## src/rtl/spawn_pkg.sv

```systemverilog
// Shared definitions for the spawn coordinate generator: default geometry,
// retry limit and the FSM state encoding.
package spawn_pkg;

  // Default geometry: 10x12 tile playfield addressed with 4-bit coordinates.
  localparam int DEF_COORD_W   = 4;
  localparam int DEF_GRID_W    = 10;
  localparam int DEF_GRID_H    = 12;
  localparam int DEF_MAX_TRIES = 8;

  // FSM state encoding.
  localparam logic [2:0] ST_IDLE   = 3'd0;
  localparam logic [2:0] ST_DRAW_X = 3'd1;
  localparam logic [2:0] ST_DRAW_Y = 3'd2;
  localparam logic [2:0] ST_CHECK  = 3'd3;
  localparam logic [2:0] ST_DONE   = 3'd4;

  typedef enum logic [2:0] {
    IDLE   = ST_IDLE,
    DRAW_X = ST_DRAW_X,
    DRAW_Y = ST_DRAW_Y,
    CHECK  = ST_CHECK,
    DONE   = ST_DONE
  } state_t;

endpackage

```

## src/rtl/spawn_axis_sampler.sv

```systemverilog
// Rejection sampler for one axis.
//  clk, reset : clock, synchronous active-high reset
//  cand       : candidate coordinate taken from the random byte this cycle
//  en         : sampler is drawing this cycle
//  clear      : start of a new request (drops try count and fold flag)
//  accept     : combinational, this cycle's draw ends the axis
//  coord      : latched coordinate for the axis
//  fb         : the latched coordinate came from the fold path
module spawn_axis_sampler #(
  parameter int COORD_W   = 4,
  parameter int LIMIT     = 10,
  parameter int MAX_TRIES = 8
) (
  input  logic               clk,
  input  logic               reset,
  input  logic [COORD_W-1:0] cand,
  input  logic               en,
  input  logic               clear,
  output logic               accept,
  output logic [COORD_W-1:0] coord,
  output logic               fb
);

  localparam int                 TRY_W     = $clog2(MAX_TRIES) + 1;
  localparam logic [TRY_W-1:0]   TRY_LAST  = TRY_W'(MAX_TRIES - 1);
  localparam logic [TRY_W-1:0]   TRY_ONE   = TRY_W'(1);
  localparam logic [COORD_W:0]   LIMIT_EXT = (COORD_W + 1)'(LIMIT);
  // Because LIMIT > 2^(COORD_W-1), any rejected candidate minus LIMIT lands in range.
  localparam logic [COORD_W-1:0] LIMIT_LOW = COORD_W'(LIMIT);

  logic [TRY_W-1:0]   tries_r;
  logic [COORD_W-1:0] coord_r;
  logic               fb_r;
  logic               in_range_s;
  logic               last_try_s;

  assign in_range_s = ({1'b0, cand} < LIMIT_EXT);
  assign last_try_s = (tries_r == TRY_LAST);
  assign accept     = en & (in_range_s | last_try_s);
  assign coord      = coord_r;
  assign fb         = fb_r;

  // Try counter, coordinate latch and fold flag.
  always_ff @(posedge clk) begin
    if (reset) begin
      tries_r <= '0;
      coord_r <= '0;
      fb_r    <= 1'b0;
    end else if (clear) begin
      tries_r <= '0;
      fb_r    <= 1'b0;
    end else if (en) begin
      if (in_range_s) begin
        coord_r <= cand;
        tries_r <= '0;
      end else if (last_try_s) begin
        coord_r <= cand - LIMIT_LOW;
        fb_r    <= 1'b1;
        tries_r <= '0;
      end else begin
        tries_r <= tries_r + TRY_ONE;
      end
    end
  end

endmodule

```

## src/rtl/spawn_pos_gen.sv

```systemverilog
// Spawn coordinate generator: turns the free-running LFSR byte into a uniform
// in-range (x,y) tile that avoids the player's tile.
//  clk, reset         : clock, synchronous active-high reset
//  num_in             : random byte, new value every cycle
//  req                : spawn request, honoured only when idle
//  player_x/player_y  : player tile, compared in the CHECK cycle
//  busy               : high whenever a request is in progress
//  valid              : one-cycle pulse, spawn_x/spawn_y/fallback are fresh
//  spawn_x/spawn_y    : result coordinates, held until the next valid
//  fallback           : at least one axis used the fold path
module spawn_pos_gen
  import spawn_pkg::*;
#(
  parameter int COORD_W   = DEF_COORD_W,
  parameter int GRID_W    = DEF_GRID_W,
  parameter int GRID_H    = DEF_GRID_H,
  parameter int MAX_TRIES = DEF_MAX_TRIES
) (
  input  logic               clk,
  input  logic               reset,
  input  logic [7:0]         num_in,
  input  logic               req,
  input  logic [COORD_W-1:0] player_x,
  input  logic [COORD_W-1:0] player_y,
  output logic               busy,
  output logic               valid,
  output logic [COORD_W-1:0] spawn_x,
  output logic [COORD_W-1:0] spawn_y,
  output logic               fallback
);

  localparam logic [COORD_W-1:0] X_LAST  = COORD_W'(GRID_W - 1);
  localparam logic [COORD_W-1:0] X_ONE   = COORD_W'(1);

  state_t             state_r, next_state_s;
  logic               clear_s, en_x_s, en_y_s;
  logic               accept_x_s, accept_y_s;
  logic [COORD_W-1:0] x_coord_s, y_coord_s, final_x_s;
  logic               fb_x_s, fb_y_s;
  logic               busy_r, valid_r, fallback_r;
  logic [COORD_W-1:0] spawn_x_r, spawn_y_r;

  // x draws from the low bits, y from the high bits of the same random byte.
  spawn_axis_sampler #(.COORD_W(COORD_W), .LIMIT(GRID_W), .MAX_TRIES(MAX_TRIES)) u_x (
    .clk(clk), .reset(reset), .cand(num_in[COORD_W-1:0]), .en(en_x_s), .clear(clear_s),
    .accept(accept_x_s), .coord(x_coord_s), .fb(fb_x_s)
  );

  spawn_axis_sampler #(.COORD_W(COORD_W), .LIMIT(GRID_H), .MAX_TRIES(MAX_TRIES)) u_y (
    .clk(clk), .reset(reset), .cand(num_in[7:8-COORD_W]), .en(en_y_s), .clear(clear_s),
    .accept(accept_y_s), .coord(y_coord_s), .fb(fb_y_s)
  );

  // Next-state logic and per-state sampler controls.
  always_comb begin
    next_state_s = state_r;
    clear_s      = 1'b0;
    en_x_s       = 1'b0;
    en_y_s       = 1'b0;
    case (state_r)
      IDLE: begin
        if (req) begin
          next_state_s = DRAW_X;
          clear_s      = 1'b1;
        end else begin
          next_state_s = IDLE;
        end
      end
      DRAW_X: begin
        en_x_s = 1'b1;
        if (accept_x_s) begin
          next_state_s = DRAW_Y;
        end else begin
          next_state_s = DRAW_X;
        end
      end
      DRAW_Y: begin
        en_y_s = 1'b1;
        if (accept_y_s) begin
          next_state_s = CHECK;
        end else begin
          next_state_s = DRAW_Y;
        end
      end
      CHECK:   next_state_s = DONE;
      DONE:    next_state_s = IDLE;
      default: next_state_s = IDLE;
    endcase
  end

  // Player collision bump: step x one tile right, wrapping at the grid edge.
  always_comb begin
    final_x_s = x_coord_s;
    if ((x_coord_s == player_x) && (y_coord_s == player_y)) begin
      if (x_coord_s == X_LAST) begin
        final_x_s = '0;
      end else begin
        final_x_s = x_coord_s + X_ONE;
      end
    end else begin
      final_x_s = x_coord_s;
    end
  end

  // State register and registered outputs; results are captured leaving CHECK.
  always_ff @(posedge clk) begin
    if (reset) begin
      state_r    <= IDLE;
      busy_r     <= 1'b0;
      valid_r    <= 1'b0;
      spawn_x_r  <= '0;
      spawn_y_r  <= '0;
      fallback_r <= 1'b0;
    end else begin
      state_r <= next_state_s;
      busy_r  <= (next_state_s != IDLE);
      valid_r <= (next_state_s == DONE);
      if (state_r == CHECK) begin
        spawn_x_r  <= final_x_s;
        spawn_y_r  <= y_coord_s;
        fallback_r <= fb_x_s | fb_y_s;
      end
    end
  end

  assign busy     = busy_r;
  assign valid    = valid_r;
  assign spawn_x  = spawn_x_r;
  assign spawn_y  = spawn_y_r;
  assign fallback = fallback_r;

endmodule

```

## config.mk

```make
export PLATFORM = asap7
export DESIGN_NAME = spawn_pos_gen
export DESIGN_NICKNAME = d
export VERILOG_FILES = /design/src/rtl/spawn_pkg.sv /design/src/rtl/spawn_axis_sampler.sv /design/src/rtl/spawn_pos_gen.sv
export SDC_FILE = /design/constraint.sdc
export NUM_CORES = 1
export LEC_CHECK = 0
export ABC_AREA = 1
export BUFFER_PORTS_ARGS = -buffer_cell BUFx2_ASAP7_75t_R
export CAP_MARGIN = 20
export CELL_PAD_IN_SITES_DETAIL_PLACEMENT = 1
export CELL_PAD_IN_SITES_GLOBAL_PLACEMENT = 2
export CORE_ASPECT_RATIO = 1.4
export CORE_MARGIN = 0.75
export CORE_UTILIZATION = 33
export CORNER = BC
export CTS_CLUSTER_SIZE = 20
export DETAILED_ROUTE_END_ITERATION = 16
export HOLD_SLACK_MARGIN = 6.0
export MAX_ROUTING_LAYER = M5
export PLACE_DENSITY = 0.79
export SLEW_MARGIN = 25
export SYNTH_ARGS = -nofsm -noshare
export SYNTH_HDL_FRONTEND = slang
export SYNTH_SLANG_ARGS = --single-unit
```

## constraint.sdc

```tcl
# times in ps, capacitances in fF
create_clock -name clk -period 150 [get_ports clk]
set_input_delay 0 -clock clk [delete_from_list [all_inputs] [get_ports clk]]
set_output_delay 0 -clock clk [all_outputs]
set_load 2 [all_outputs]
```

Yosys cells after proc, flatten, opt, wreduce, memory -nomap -nowiden --
Cells that the tools add are included.
Storage, ports and cells: bits in registers 32, output and inout port bits 11, word-level logic and storage cells 64
Operators by class: add/subtract/negate cells 5, $lt $le $gt $ge 2, equal/unequal tests 9, mux-type cells 18, bitwise gates (word level) 8, reductions and logical operators 10
Operator list (count):
- $mux W4 | 10
- $add A4 B1 Y4 const B | 3
- $pmux W3 S4 | 1
- $reduce_and A3 Y1 | 4
- $eq A4 B3 Y1 const B | 2
- $eq A4 B4 Y1 | 2
- $lt A4 B4 Y1 const B | 2
- $sub A4 B4 Y4 const B | 2
- $eq A3 B2 Y1 const B | 2
- $mux W1 | 6
- $eq A4 B4 Y1 const B | 1
- $reduce_bool A2 Y1 | 2
- $eq A3 B1 Y1 const B | 1
- $eq A3 B3 Y1 const B | 1
- $logic_not A3 Y1 | 1
- $not A1 Y1 | 3
- $or A1 B1 Y1 | 3
- $reduce_bool A3 Y1 | 1
- $and A1 B1 Y1 | 2
- $mux W2 | 1
- $reduce_or A2 Y1 | 1
- $logic_and A1 B1 Y1 | 1

Logic depth before layout (Yosys ltp) --
Gate-level depths: netlist of run 1.
depth after elaboration 6, mapped depth 8

Hierarchy --
A second synthesis of run 1 with hierarchy kept.
Unflattened totals: cell total of the unflattened synthesis 222, area total of the unflattened synthesis 27.090 um^2
By module, submodules not included:
- spawn_pos_gen | instances 1, cells an instance 98, area an instance 12.174 um^2, seq. area each 3.791 um^2
- spawn_axis_sampler (u_x) | instances 1, cells an instance 65, area an instance 7.582 um^2, seq. area each 2.624 um^2
- spawn_axis_sampler (u_y) | instances 1, cells an instance 59, area an instance 7.334 um^2, seq. area each 2.624 um^2

Worst setup path after synthesis of run 1 --
OpenSTA, ideal clock, no wires.
kind register -> register, start reg state_r[2], end reg u_x.coord_r[0], in the netlist u_x.coord[0], library setup time 15.0 ps, arrival time 153.3 ps, data required time 135.0 ps, slack -18.3 ps, stages on the path, launching flop included 8, buffers on the path 0, clock period less this slack 168.3 ps, cells stage by stage DFFHQNx1 INVx4 OR3x2 INVx4 OA21x2 INVx4 AOI21x1 OA21x2
Between the ends: cells in the longest elaborated chain, start to end 4
RTL lines:
- start: declaration | RTL line spawn_pos_gen.sv:35 | state_t state_r, next_state_s;
- start signal: assignment | RTL line spawn_pos_gen.sv:115 | state_r <= next_state_s;
- $logic_not A3 Y1 | RTL line spawn_pos_gen.sv:60 | case (state_r)
- $mux W1 | RTL line spawn_pos_gen.sv:60
- $not A1 Y1 (no source line)
- $reduce_and A3 Y1 (no source line) (*)
- end signal: assignment | RTL line spawn_axis_sampler.sv:54 | coord_r <= cand;
- end signal: assignment | RTL line spawn_axis_sampler.sv:57 | coord_r <= cand - LIMIT_LOW;
- end: declaration | RTL line spawn_axis_sampler.sv:32 | logic [COORD_W-1:0] coord_r;
Mark *: on every way between the ends. The rest lies on a longest branch, timed or not. A chain may end at the register's enable or synchronous reset.

Final worst setup path of run 1 --
start reg state_r[2], end reg u_x.coord_r[2], in the netlist u_x.coord[2]
The elaborated chain is that of the path after synthesis.

==> report_table.html, run 1 <==
<table>
<tr><th>Metric</th><th>Value</th></tr>
<tr><th colspan="2">Clock tree</th></tr>
<tr><td>Depth of the CTS H-tree</td><td>2</td></tr>
<tr><td>Clock tree from TritonCTS</td><td>built</td></tr>
<tr><td>Clock tree root driver cell</td><td>BUFx2</td></tr>
<tr><td>Cts bufs inserted</td><td>5</td></tr>
<tr><td>Clock Pin Slew Worst Setup and Hold Paths</td><td>23 ps</td></tr>
<tr><td>Number of clock sinks</td><td>31</td></tr>
<tr><td>Clock latency of the later-clocked register in the worst-skew pair</td><td>37 ps</td></tr>
<tr><td>Clock Tree Buf Depth</td><td>2</td></tr>
<tr><th colspan="2">Timing</th></tr>
<tr><td>Hold violation total from the final report</td><td>0</td></tr>
<tr><td>Setup Skew</td><td>2.979 ps</td></tr>
<tr><td>Setup repair after global routing missed its margin</td><td>yes</td></tr>
<tr><td>Final Setup Violations</td><td>11</td></tr>
<tr><td>Slew Limit Fails</td><td>0</td></tr>
<tr><td>Ratio of final minimum period to clock period</td><td>107.3%</td></tr>
<tr><td>Min cycle time layout</td><td>160.9 ps</td></tr>
<tr><td>Maximum achievable frequency</td><td>6.213 GHz</td></tr>
<tr><td>Setup_tns</td><td>-63.02 ps</td></tr>
<tr><td>Transition time at the pin with the least slew margin</td><td>40.01 ps</td></tr>
<tr><td>Slew HR</td><td>87.50%</td></tr>
<tr><td>Worst-case setup margin in the final layout</td><td>-10.94 ps</td></tr>
<tr><th colspan="2">Floorplan</th></tr>
<tr><td>I/O pin cnt</td><td>30</td></tr>
<tr><td>Core ar.</td><td>75.90 sq um</td></tr>
<tr><td>Starting Density</td><td>33.75%</td></tr>
<tr><td>Floorplan die width</td><td>8.946 um</td></tr>
<tr><td>Row count</td><td>38</td></tr>
<tr><td>Area of the die</td><td>106.7 sq um</td></tr>
<tr><td>Overall die height</td><td>11.92 um</td></tr>
<tr><th colspan="2">Placed design</th></tr>
<tr><td>Port Buf Inserts</td><td>29</td></tr>
<tr><td>Final HPWL from detailed placement</td><td>418.8 um</td></tr>
<tr><td>Post-placement cell count</td><td>343</td></tr>
<tr><td>Weighted congestion at the end of routability-driven global placement</td><td>0.5920</td></tr>
<tr><th colspan="2">Logic synthesis</th></tr>
<tr><td>Ys Warns</td><td>1</td></tr>
<tr><td>Cells after Synth</td><td>204</td></tr>
<tr><td>Share of Yosys cell area claimed by the top area cell type</td><td>35.29%</td></tr>
<tr><td>Post-synthesis cell type count</td><td>24</td></tr>
<tr><td>Post-synthesis async set-or-reset flop share</td><td>0%</td></tr>
<tr><td>Top-count cell post-synth</td><td>DFFHQNx1</td></tr>
<tr><td>Post-synthesis area per instance</td><td>0.1256 sq um</td></tr>
<tr><td>Cell types occupying the most area after synthesis</td><td>DFFHQNx1 35%, NOR2x1 8.2%, AOI21x1 7.3%</td></tr>
<tr><td>Net count after synthesis</td><td>223</td></tr>
<tr><td>Flop and latch count out of synthesis</td><td>31</td></tr>
<tr><td>Cell Area, Synth</td><td>25.62 sq um</td></tr>
<tr><td>Prevailing post-synth register cell</td><td>DFFHQNx1</td></tr>
<tr><td>Sequential fraction of the synthesis area</td><td>35.29%</td></tr>
<tr><td>Synth top cells by count</td><td>31 x DFFHQNx1, 30 x INVx1, 24 x NOR2x1, 17 x AO21x1</td></tr>
<tr><td>Area leader, netlist</td><td>DFFHQNx1</td></tr>
<tr><th colspan="2">Outcome</th></tr>
<tr><td>Outcome</td><td>finished, violations left</td></tr>
<tr><td>Failing checks</td><td>setup timing</td></tr>
<tr><th colspan="2">Detailed routing</th></tr>
<tr><td>Post-detailed-route via-to-cell ratio</td><td>5.114</td></tr>
<tr><td>Drt total wl</td><td>545 um</td></tr>
<tr><td>Vias post-DR</td><td>1969</td></tr>
<tr><td>DRC violation total after the first TritonRoute iteration</td><td>10</td></tr>
<tr><td>Remaining routing DRC violations</td><td>0</td></tr>
<tr><td>Router iterations before antenna repair</td><td>4</td></tr>
<tr><td>Average wire per cell in the routed design</td><td>1.416 um</td></tr>
<tr><td>Detail Route Antenna Nets</td><td>0</td></tr>
<tr><th colspan="2">Pwr</th></tr>
<tr><td>Power density over the cells</td><td>20220 nW/um^2</td></tr>
<tr><td>Peak supply drop</td><td>4.518 mV</td></tr>
<tr><td>Static leakage</td><td>25.81 nW</td></tr>
<tr><th colspan="2">Worst setup path</th></tr>
<tr><td>Library cell appearing most often on the critical path</td><td>INVx4</td></tr>
<tr><td>Worst Path Buf+Inv</td><td>3</td></tr>
<tr><td>Cell with the largest stage delay on the worst path</td><td>DFFHQNx1</td></tr>
<tr><td>Worst path max stage delay</td><td>49 ps</td></tr>
<tr><td>Data arrival at the endpoint of the critical path</td><td>189 ps</td></tr>
<tr><td>Startpoint of the worst register-to-register path</td><td>state_r[2]$_SDFF_PP0_</td></tr>
<tr><td>CP Data Required Time</td><td>178 ps</td></tr>
<tr><td>Depth of the most critical reg-to-reg path</td><td>7</td></tr>
<tr><td>List of cells traversed by the critical path</td><td>INVx4, OR3x2, INVx4, OA21x2, BUFx6f, NOR2x2, AOI211x1</td></tr>
<tr><td>CP top delay family</td><td>flip-flops</td></tr>
<tr><td>Critical Path Sink Type</td><td>flop</td></tr>
<tr><td>Internal reg-to-reg setup slack</td><td>-11 ps</td></tr>
<tr><td>Max FO, Critical Path</td><td>3</td></tr>
<tr><td>Crit Path Class</td><td>reg2reg</td></tr>
<tr><td>Type of origin of the critical path</td><td>flop</td></tr>
<tr><td>Worst reg2reg endpoint</td><td>u_x.coord[2]$_SDFFE_PP0P_</td></tr>
<tr><td>Logic depth of the worst path, buffers included</td><td>7</td></tr>
<tr><th colspan="2">Final layout</th></tr>
<tr><td>Number of standard cells in the layout, taps in and fillers out</td><td>385</td></tr>
<tr><td>Fraction of layout instances using a drive strength above 1</td><td>53.72%</td></tr>
<tr><td>Total inserted antenna cells</td><td>0</td></tr>
<tr><td>Number of fill cells</td><td>562</td></tr>
<tr><td>Area grow syn2layout</td><td>44.68%</td></tr>
<tr><td>Number of nets in the layout</td><td>327</td></tr>
<tr><th colspan="2">Global route</th></tr>
<tr><td>All-Layer GR Usage</td><td>8.733%</td></tr>
<tr><td>Via count of the first global-routing pass</td><td>2126</td></tr>
<tr><td>Sum of overflow across all layers after global routing</td><td>0</td></tr>
<tr><td>First-pass GRT wire length</td><td>875 um</td></tr>
<tr><td>Pin count of the biggest net entering global routing</td><td>10</td></tr>
<tr><th colspan="2">Hold path</th></tr>
<tr><td>Cell depth of the worst hold path</td><td>5</td></tr>
<tr><td>Hold Path Sink</td><td>u_x.coord[3]$_SDFFE_PP0P_</td></tr>
<tr><td>Path category of the worst min-delay check</td><td>in2reg</td></tr>
<tr><td>Beginning of the worst hold path</td><td>num_in[2]</td></tr>
<tr><th colspan="2">Run</th></tr>
<tr><td>Number of maximum-capacitance constraint violations</td><td>0</td></tr>
</table>
## report_power, final
part | switching (W) | internal, W
clock network | 0.000109 | 0.0000852
logic | 0.0000951 | 0.000121
registers | 0.0000104 | 0.000328
## how the worst max path moves through the flow
stage	slack (ps)	from	end
after global routing	-18	u_x.tries_r[0]$_SDFFE_PP0P_	u_x.coord[2]$_SDFFE_PP0P_
after global placement	-14	state_r[2]$_SDFF_PP0_	u_x.coord[2]$_SDFFE_PP0P_
after detailed placement	-14	u_x.coord[1]$_SDFFE_PP0P_	spawn_x[3]$_SDFFE_PP0P_
final	-11	state_r[2]$_SDFF_PP0_	u_x.coord[2]$_SDFFE_PP0P_
after floorplan	-18	state_r[1]$_SDFF_PP0_	u_x.coord[0]$_SDFFE_PP0P_
after CTS	-10	u_x.coord[0]$_SDFFE_PP0P_	spawn_x[3]$_SDFFE_PP0P_
## repair_timing
action,CTS,global route
hold endpoints to repair,16,2
endpoints found under the setup margin,16,20
hold buffers,22,1
gates resized for setup,6,10
setup buffers,6,5
pin swaps,11,6
## cell usage in the layout (no fill, tap or decap)
cell | netlist | routed
BUFx4f | 0 | 3
OAI21x1 | 3 | 3
INVx3 | 0 | 2
OR4x1 | 5 | 5
AND4x2 | 1 | 1
INVx4 | 3 | 3
NAND2x2 | 2 | 3
BUFx2 | 0 | 57
BUFx3 | 4 | 44
BUFx6f | 0 | 6
AO21x1 | 17 | 17
NOR2x2 | 1 | 5
XOR2x2 | 9 | 9
DFFHQNx2 | 0 | 3
DFFHQNx1 | 31 | 28
AND3x2 | 0 | 1
OR3x2 | 1 | 1
NOR2x1 | 24 | 20
AND3x1 | 9 | 8
AOI221x1 | 1 | 1
AND2x4 | 0 | 1
AOI211x1 | 2 | 2
AOI21x1 | 16 | 16
INVx2 | 1 | 1
AND2x2 | 4 | 3
OA211x2 | 3 | 3
OA21x2 | 10 | 10
XNOR2x2 | 10 | 10
NAND2x1 | 16 | 15
INVx1 | 30 | 28
## sequential cells by signal (all words and copies together), names as in the netlist
| register | count |
|---|---|
| u_x.tries_r | 4 |
| u_y.fb | 1 |
| u_y.tries_r | 4 |
| spawn_x | 4 |
| u_x.fb | 1 |
| busy | 1 |
| state_r | 3 |
| spawn_y | 4 |
| fallback | 1 |
| u_y.coord | 4 |
| u_x.coord | 4 |
## layout make-up
cell class	count	area [sq um]	area share, %
Timing Repair Buffer	102	8.558	23.09
Sequential cell	31	9.083	24.51
Clock buffer	8	0.6707	1.810
Multi-Input combinational cell	134	14.84	40.05
Inverter	34	1.691	4.563
Tap cell	76	2.216	5.980
## worst min-delay path: cells and delay by family
kind                   cells  cell delay (ps)
buffers and inverters      3               36
and+or+nand+nor            1               13
AOI/OAI and AO/OA          1                8
## routing by layer
layer / global-route usage, % / routed length (um) / vias up
M1: - / - / 861
M2: 10.55 / 183 / 1038
M3: 16.88 / 326 / 43
M4: 1.700 / 16 / 27
M5: 2.804 / 19 / 0
M6: - / 0 / 0
M7: - / 0 / -
## cell families (layout without fill, tap and decap cells)
| kind of cell | Yosys count | after routing | share of synthesized area, % |
|---|---|---|---|
| buffers and inverters | 39 | 144 | 8.196 |
| xor gates and xnor gates | 19 | 19 | 11.90 |
| AOI/OAI and AO/OA | 52 | 52 | 21.97 |
| DFF | 31 | 31 | 35.29 |
| and+or+nand+nor | 63 | 63 | 22.65 |
## stage by stage
stage	util, %	power, W	setup slack, ps	area, sq um	hold WS (ps)
after floorplan	-	0.0004747	-18.12	25.75	5.057
after global placement	43.62	0.0005364	-13.88	33.11	17.86
after detailed placement	43.62	0.0005380	-13.95	33.11	17.93
after CTS	47.66	0.0007433	-9.931	36.17	7.305
after global routing	48.83	0.0007726	-18.09	37.06	9.585
final	48.83	0.0007495	-10.94	37.06	9.711
Power figures use the tool's default switching activity.
==> run 2, diff against run 1 <==
Clock period 150 ps to 130 ps, I/O delays scaled along.
==> run 2 against run 1 <==
Against the previous run:
- clock skew up 0.54 ps
- critical path type unchanged
- largest power group unchanged
- critical path depth unchanged
- cell area up 2.1%
- the run still ends with setup timing unresolved
- sequential share of layout area down 0.55 points
- core utilization up 1.0 points
- routed wire length down 7.2%
- via count down 0.56%
==> report_table.html, run 2 (synthesis gave the netlist of run 1 again) <==
<table>
<tr><th>Metric</th><th>Value</th></tr>
<tr><th colspan="2">Outcome</th></tr>
<tr><td>Outcome</td><td>finished, violations left</td></tr>
<tr><td>Failing checks</td><td>setup timing</td></tr>
<tr><th colspan="2">Worst setup path</th></tr>
<tr><td>Critical Path Sink Type</td><td>flop</td></tr>
<tr><td>Max FO, Critical Path</td><td>3</td></tr>
<tr><td>Startpoint of the worst register-to-register path</td><td>state_r[2]$_SDFF_PP0_</td></tr>
<tr><td>Data arrival at the endpoint of the critical path</td><td>186 ps</td></tr>
<tr><td>CP top delay family</td><td>flip-flops</td></tr>
<tr><td>List of cells traversed by the critical path</td><td>INVx4, OR3x2, INVx4, OA21x2, BUFx6f, NOR2x2, AOI211x1</td></tr>
<tr><td>Crit Path Class</td><td>reg2reg</td></tr>
<tr><td>CP Data Required Time</td><td>157 ps</td></tr>
<tr><td>Depth of the most critical reg-to-reg path</td><td>7</td></tr>
<tr><td>Worst reg2reg endpoint</td><td>u_x.coord[2]$_SDFFE_PP0P_</td></tr>
<tr><td>Cell with the largest stage delay on the worst path</td><td>DFFHQNx1</td></tr>
<tr><td>Worst setup path start</td><td>state_r[2]$_SDFF_PP0_</td></tr>
<tr><td>Internal reg-to-reg setup slack</td><td>-29 ps</td></tr>
<tr><td>Type of origin of the critical path</td><td>flop</td></tr>
<tr><td>Library cell appearing most often on the critical path</td><td>INVx4</td></tr>
<tr><td>Worst Path Buf+Inv</td><td>3</td></tr>
<tr><td>Worst path max stage delay</td><td>49 ps</td></tr>
<tr><th colspan="2">Pwr</th></tr>
<tr><td>Power density over the cells</td><td>25570 nW/um^2</td></tr>
<tr><td>Peak supply drop</td><td>7.010 mV</td></tr>
<tr><td>Static leakage</td><td>26.84 nW</td></tr>
<tr><th colspan="2">Final layout</th></tr>
<tr><td>Number of standard cells in the layout, taps in and fillers out</td><td>384</td></tr>
<tr><td>Utilization of the core after routing</td><td>49.87%</td></tr>
<tr><td>Number of fill cells</td><td>538</td></tr>
<tr><td>Most frequent cells in the layout</td><td>57 x BUFx2, 37 x BUFx3, 29 x DFFHQNx1, 27 x INVx1, 18 x NOR2x1</td></tr>
<tr><td>Commonest non-fill, non-tap cell in the layout</td><td>BUFx2</td></tr>
<tr><td>Area taken by multi-input logic gates</td><td>15.00 sq um</td></tr>
<tr><td>Total inserted antenna cells</td><td>0</td></tr>
<tr><td>Area grow syn2layout</td><td>47.75%</td></tr>
<tr><td>Number of nets in the layout</td><td>326</td></tr>
<tr><td>Register Area</td><td>9.069 sq um</td></tr>
<tr><td>Fraction of layout instances using a drive strength above 1</td><td>53.90%</td></tr>
<tr><th colspan="2">Placed design</th></tr>
<tr><td>Port Buf Inserts</td><td>29</td></tr>
<tr><td>Final HPWL from detailed placement</td><td>406 um</td></tr>
<tr><td>Worst slack at placement</td><td>-33.83 ps</td></tr>
<tr><td>Weighted congestion at the end of routability-driven global placement</td><td>0.5777</td></tr>
<tr><td>Post-placement cell count</td><td>343</td></tr>
<tr><th colspan="2">Clock tree</th></tr>
<tr><td>Clock Tree Buf Depth</td><td>2</td></tr>
<tr><td>Clock tree root driver cell</td><td>BUFx2</td></tr>
<tr><td>Clock tree from TritonCTS</td><td>built</td></tr>
<tr><td>Cts bufs inserted</td><td>5</td></tr>
<tr><td>Clock Pin Slew Worst Setup and Hold Paths</td><td>23 ps</td></tr>
<tr><td>Depth of the CTS H-tree</td><td>2</td></tr>
<tr><td>Clock latency of the later-clocked register in the worst-skew pair</td><td>38 ps</td></tr>
<tr><td>Number of clock sinks</td><td>31</td></tr>
<tr><th colspan="2">Hold path</th></tr>
<tr><td>Hold Path Sink</td><td>u_y.coord[0]$_SDFFE_PP0P_</td></tr>
<tr><td>Beginning of the worst hold path</td><td>num_in[4]</td></tr>
<tr><td>Path category of the worst min-delay check</td><td>in2reg</td></tr>
<tr><td>Cell depth of the worst hold path</td><td>5</td></tr>
<tr><th colspan="2">Detailed routing</th></tr>
<tr><td>Post-detailed-route via-to-cell ratio</td><td>5.099</td></tr>
<tr><td>DRC violation total after the first TritonRoute iteration</td><td>15</td></tr>
<tr><td>Drt total wl</td><td>506 um</td></tr>
<tr><td>Vias post-DR</td><td>1958</td></tr>
<tr><td>Router iterations before antenna repair</td><td>2</td></tr>
<tr><td>Remaining routing DRC violations</td><td>0</td></tr>
<tr><td>Detail Route Antenna Nets</td><td>0</td></tr>
<tr><td>Average wire per cell in the routed design</td><td>1.318 um</td></tr>
<tr><th colspan="2">Floorplan</th></tr>
<tr><td>Overall die height</td><td>11.92 um</td></tr>
<tr><td>Row count</td><td>38</td></tr>
<tr><td>Core ar.</td><td>75.90 sq um</td></tr>
<tr><td>I/O pin cnt</td><td>30</td></tr>
<tr><td>Starting Density</td><td>33.75%</td></tr>
<tr><td>Area of the die</td><td>106.7 sq um</td></tr>
<tr><td>Floorplan die width</td><td>8.946 um</td></tr>
<tr><th colspan="2">Global route</th></tr>
<tr><td>Sum of overflow across all layers after global routing</td><td>0</td></tr>
<tr><td>Pin count of the biggest net entering global routing</td><td>11</td></tr>
<tr><td>First-pass GRT wire length</td><td>876 um</td></tr>
<tr><td>Via count of the first global-routing pass</td><td>2080</td></tr>
<tr><td>All-Layer GR Usage</td><td>8.635%</td></tr>
<tr><th colspan="2">Timing</th></tr>
<tr><td>Worst-case setup margin in the final layout</td><td>-28.58 ps</td></tr>
<tr><td>Fin Hold WS</td><td>11.05 ps</td></tr>
<tr><td>Setup repair after global routing missed its margin</td><td>yes</td></tr>
<tr><td>Setup Skew</td><td>3.523 ps</td></tr>
<tr><td>Slew Limit Fails</td><td>0</td></tr>
<tr><td>Setup_tns</td><td>-623.7 ps</td></tr>
<tr><td>Maximum achievable frequency</td><td>6.306 GHz</td></tr>
<tr><td>Final Setup Violations</td><td>30</td></tr>
<tr><td>Min cycle time layout</td><td>158.6 ps</td></tr>
<tr><td>Ratio of final minimum period to clock period</td><td>122.0%</td></tr>
<tr><td>Hold violation total from the final report</td><td>0</td></tr>
<tr><td>Slew HR</td><td>87.19%</td></tr>
<tr><td>Transition time at the pin with the least slew margin</td><td>40.98 ps</td></tr>
<tr><th colspan="2">Run</th></tr>
<tr><td>Number of maximum-capacitance constraint violations</td><td>0</td></tr>
</table>
==> run 2: cell types whose count changed in the layout (fill, tap and decap cells not counted), moves of 2 or more <==
cell    before  now
BUFx3       44   37
NOR2x2       5    7
BUFx6f       6   12
INVx3        2    0
NOR2x1      20   18
==> run 2: tightest hold or removal path, cell delays in order <==
cell	delay, ps
BUFx2	10
BUFx2	12
BUFx2	12
AND2x2	12
OA21x2	16
==> run 2: per-stage QoR <==
stage	total power (W)	area (sq um)
after floorplan	0.0005481	25.76
after global placement	0.0006176	33.13
after detailed placement	0.0006194	33.13
after CTS	0.0009715	37.63
after global routing	0.0009976	37.85
final	0.0009678	37.85
==> run 2: repair_timing <==
action                                  4_1_cts  5_1_grt
endpoints found under the setup margin       31       31
pin swaps                                    26       12
setup buffers                                 9        1
resized for setup                            22        4
hold buffers                                 23        1
endpoints found under the hold margin        23        1
==> run 2: final cells by class <==
class / count / share of cell area, %
Multi-Input combinational cell: 134 / 39.64
Sequential cell: 31 / 23.96
Timing Repair Buffer: 101 / 23.19
Tap cell: 76 / 5.855
Inverter: 34 / 4.622
Clock buffer: 8 / 2.735
==> run 2: how the worst max path moves through the flow <==
stage	slack [ps]	end	cells after the start
global placement	-33	u_x.coord[2]$_SDFFE_PP0P_	7
floorplan	-38	u_x.coord[0]$_SDFFE_PP0P_	7
detailed placement	-34	spawn_x[0]$_SDFFE_PP0P_	6
finish	-29	u_x.coord[2]$_SDFFE_PP0P_	7
global route	-34	busy$_SDFF_PP0_	8
CTS	-29	u_x.coord[3]$_SDFFE_PP0P_	6
==> run 2: metal layers <==
| metal | global-route usage, % | vias up | routed length [um] |
|---|---|---|---|
| M5 | 3.088 | 0 | 24 |
| M7 | - | - | 0 |
| M6 | - | 0 | 0 |
| M3 | 15.21 | 45 | 283 |
| M4 | 1.779 | 29 | 19 |
| M2 | 11.84 | 1025 | 178 |
| M1 | - | 859 | - |
==> run 2: report_power, final <==
group	internal, W	leakage [nW]	switching (W)
clock network	0.000190	0.848	0.000131
registers	0.000378	5.18	0.0000121
logic	0.000145	20.8	0.000111
total	0.000713	26.8	0.000254
==> run 3, diff against run 2 <==
Settings changed: BUFFER_PORTS_ARGS -buffer_cell BUFx2_ASAP7_75t_R to not set, CELL_PAD_IN_SITES_GLOBAL_PLACEMENT 2 to 1, CORE_UTILIZATION 33 to 44, DONT_BUFFER_PORTS set to 1, SLEW_MARGIN 25 to 0.
==> run 3 against run 2 <==
Against the previous run:
- the run ends with hold timing, setup timing unresolved
- worst hold slack got worse by 53 ps
- maximum frequency decreased by 0.11%
- sequential share of layout area increased by 2.4 points
- routed wire length increased by 3.8%
- highest routed layer unchanged
- critical path depth increased by 1
- die area decreased by 22%
- count of clock-buffer cells in the layout unchanged
- flip-flop and latch count unchanged
- sequential power about the same
==> report_table.html, run 3 (synthesis gave the netlist of run 1 again) <==
<table>
<tr><th>Metric</th><th>Value</th></tr>
<tr><th colspan="2">Detailed routing</th></tr>
<tr><td>Average wire per cell in the routed design</td><td>1.531 um</td></tr>
<tr><td>Vias post-DR</td><td>1880</td></tr>
<tr><td>DRC violation total after the first TritonRoute iteration</td><td>17</td></tr>
<tr><td>Drt total wl</td><td>525 um</td></tr>
<tr><td>Router iterations before antenna repair</td><td>2</td></tr>
<tr><td>Detail Route Antenna Nets</td><td>0</td></tr>
<tr><td>Remaining routing DRC violations</td><td>0</td></tr>
<tr><td>Post-detailed-route via-to-cell ratio</td><td>5.481</td></tr>
<tr><th colspan="2">Worst setup path</th></tr>
<tr><td>Type of origin of the critical path</td><td>flop</td></tr>
<tr><td>Max FO, Critical Path</td><td>4</td></tr>
<tr><td>List of cells traversed by the critical path</td><td>BUFx3, NOR2x2, AND2x4, XOR2x2, NAND2x1, NOR2x1, NOR2x1, AOI21x1</td></tr>
<tr><td>CP top delay family</td><td>flip-flops</td></tr>
<tr><td>Critical Path Sink Type</td><td>flop</td></tr>
<tr><td>Crit Path Class</td><td>reg2reg</td></tr>
<tr><td>Cell with the largest stage delay on the worst path</td><td>DFFHQNx1</td></tr>
<tr><td>Data arrival at the endpoint of the critical path</td><td>189 ps</td></tr>
<tr><td>CP Data Required Time</td><td>161 ps</td></tr>
<tr><td>Library cell appearing most often on the critical path</td><td>NOR2x1</td></tr>
<tr><td>Worst path max stage delay</td><td>50 ps</td></tr>
<tr><td>Worst Path Buf+Inv</td><td>1</td></tr>
<tr><th colspan="2">Pwr</th></tr>
<tr><td>Power density over the cells</td><td>24230 nW/um^2</td></tr>
<tr><td>Peak supply drop</td><td>6.585 mV</td></tr>
<tr><td>Static leakage</td><td>24.06 nW</td></tr>
<tr><th colspan="2">Clock tree</th></tr>
<tr><td>Cts bufs inserted</td><td>5</td></tr>
<tr><td>Number of clock sinks</td><td>31</td></tr>
<tr><td>Clock tree root driver cell</td><td>BUFx2</td></tr>
<tr><td>Clock Tree Buf Depth</td><td>2</td></tr>
<tr><td>Clock tree from TritonCTS</td><td>built</td></tr>
<tr><td>CTS hold repair buffers</td><td>19</td></tr>
<tr><td>Clock Pin Slew Worst Setup and Hold Paths</td><td>22 ps</td></tr>
<tr><td>Depth of the CTS H-tree</td><td>2</td></tr>
<tr><td>Clock latency of the later-clocked register in the worst-skew pair</td><td>36 ps</td></tr>
<tr><th colspan="2">Floorplan</th></tr>
<tr><td>Row count</td><td>33</td></tr>
<tr><td>Floorplan die width</td><td>7.948 um</td></tr>
<tr><td>Area of the die</td><td>83.67 sq um</td></tr>
<tr><td>Overall die height</td><td>10.53 um</td></tr>
<tr><td>Starting Density</td><td>44.74%</td></tr>
<tr><td>I/O pin cnt</td><td>30</td></tr>
<tr><td>Core ar.</td><td>57.26 sq um</td></tr>
<tr><th colspan="2">Global route</th></tr>
<tr><td>First-pass GRT wire length</td><td>881 um</td></tr>
<tr><td>Sum of overflow across all layers after global routing</td><td>0</td></tr>
<tr><td>Pin count of the biggest net entering global routing</td><td>17</td></tr>
<tr><td>Via count of the first global-routing pass</td><td>2007</td></tr>
<tr><td>All-Layer GR Usage</td><td>11.06%</td></tr>
<tr><th colspan="2">Placed design</th></tr>
<tr><td>Weighted congestion at the end of routability-driven global placement</td><td>0.5745</td></tr>
<tr><td>Port Buf Inserts</td><td>0</td></tr>
<tr><td>Post-placement cell count</td><td>307</td></tr>
<tr><td>Final HPWL from detailed placement</td><td>402.3 um</td></tr>
<tr><th colspan="2">Final layout</th></tr>
<tr><td>Fraction of layout instances using a drive strength above 1</td><td>46.93%</td></tr>
<tr><td>Area grow syn2layout</td><td>34.04%</td></tr>
<tr><td>Total inserted antenna cells</td><td>0</td></tr>
<tr><td>Commonest non-fill, non-tap cell in the layout</td><td>BUFx3</td></tr>
<tr><td>Most frequent cells in the layout</td><td>46 x BUFx3, 30 x DFFHQNx1, 28 x INVx1, 25 x BUFx2, 21 x NOR2x1</td></tr>
<tr><td>Number of nets in the layout</td><td>295</td></tr>
<tr><td>Number of standard cells in the layout, taps in and fillers out</td><td>343</td></tr>
<tr><th colspan="2">Timing</th></tr>
<tr><td>Fin Hold WS</td><td>-41.75 ps</td></tr>
<tr><td>Slew HR</td><td>89.35%</td></tr>
<tr><td>Setup_tns</td><td>-594.6 ps</td></tr>
<tr><td>Min cycle time layout</td><td>158.7 ps</td></tr>
<tr><td>Setup Skew</td><td>2.539 ps</td></tr>
<tr><td>Maximum achievable frequency</td><td>6.299 GHz</td></tr>
<tr><td>Setup repair after global routing missed its margin</td><td>yes</td></tr>
<tr><td>Hold violation total from the final report</td><td>24</td></tr>
<tr><td>Ratio of final minimum period to clock period</td><td>122.1%</td></tr>
<tr><td>Final Setup Violations</td><td>30</td></tr>
<tr><td>Worst-case setup margin in the final layout</td><td>-28.75 ps</td></tr>
<tr><td>Transition time at the pin with the least slew margin</td><td>34.06 ps</td></tr>
<tr><td>Slew Limit Fails</td><td>0</td></tr>
<tr><th colspan="2">Run</th></tr>
<tr><td>Number of maximum-capacitance constraint violations</td><td>0</td></tr>
<tr><th colspan="2">Outcome</th></tr>
<tr><td>Outcome</td><td>finished, violations left</td></tr>
<tr><td>Failing checks</td><td>hold timing, setup timing</td></tr>
<tr><th colspan="2">Hold path</th></tr>
<tr><td>Path category of the worst min-delay check</td><td>in2reg</td></tr>
</table>
-- run 3: changes by cell type in the layout (fill, tap and decap cells not counted), moves of 3 or more --
cell	previous run	this run
BUFx3	37	46
NOR2x1	18	21
BUFx2	57	25
NOR2x2	7	4
BUFx6f	12	5
-- run 3: timing repair --
item	CTS	global route
setup buffers	8	1
pin swaps	17	4
gates resized for setup	11	1
hold endpoints to repair	31	24
endpoints found under the setup margin	30	30
-- run 3: layer usage --
layer / share of wire [%] / global-route usage, % / vias up / wire length, um
M1: - / - / 797 / -
M2: 33 / 15.39 / 999 / 175
M3: 58 / 20.26 / 60 / 303
M4: 4.4 / 2.099 / 24 / 23
M5: 4.2 / 2.669 / 0 / 22
M6: 0 / - / 0 / 0
M7: 0 / - / - / 0
-- run 3: worst paths after layout --
kind	from	to	slack, ps	cells after the start
max reg2reg	u_x.coord[0]$_SDFFE_PP0P_	spawn_x[3]$_SDFFE_PP0P_	-29	8
min reg2reg	u_y.fb$_SDFFE_PP0P_	u_y.fb$_SDFFE_PP0P_	37	1
min	reset	busy$_SDFF_PP0_	-42	1
max	u_x.coord[0]$_SDFFE_PP0P_	spawn_x[3]$_SDFFE_PP0P_	-29	8
-- run 3: cell type report --
type / instances / area, sq um
clock buffer: 8 / 0.6707
fill: 466 / 22.92
inverter: 34 / 1.720
multi-input combinational: 134 / 14.83
sequential: 31 / 9.054
tap: 66 / 1.925
timing repair buffer: 70 / 6.138
-- run 3: stage by stage --
step	power, W	instance area (sq um)	hold slack [ps]	setup slack [ps]	utilization (%)
floorplan	0.0005481	25.76	5.057	-38.12	-
detailed placement	0.0005959	30.92	-1.953	-34.00	54.01
CTS	0.0008339	34.23	-44.34	-28.58	59.79
global route	0.0008552	34.34	-44.34	-33.99	59.97
finish	0.0008319	34.34	-41.75	-28.75	59.97
global placement	0.0005934	30.92	-2.046	-31.19	54.01
-- run 3: where the power goes --
group / switching (W) / leakage [nW] / internal (W)
clock network: 0.000124 / 0.435 / 0.0000983
registers: 0.0000122 / 5.13 / 0.000378
logic: 0.0000971 / 18.5 / 0.000122
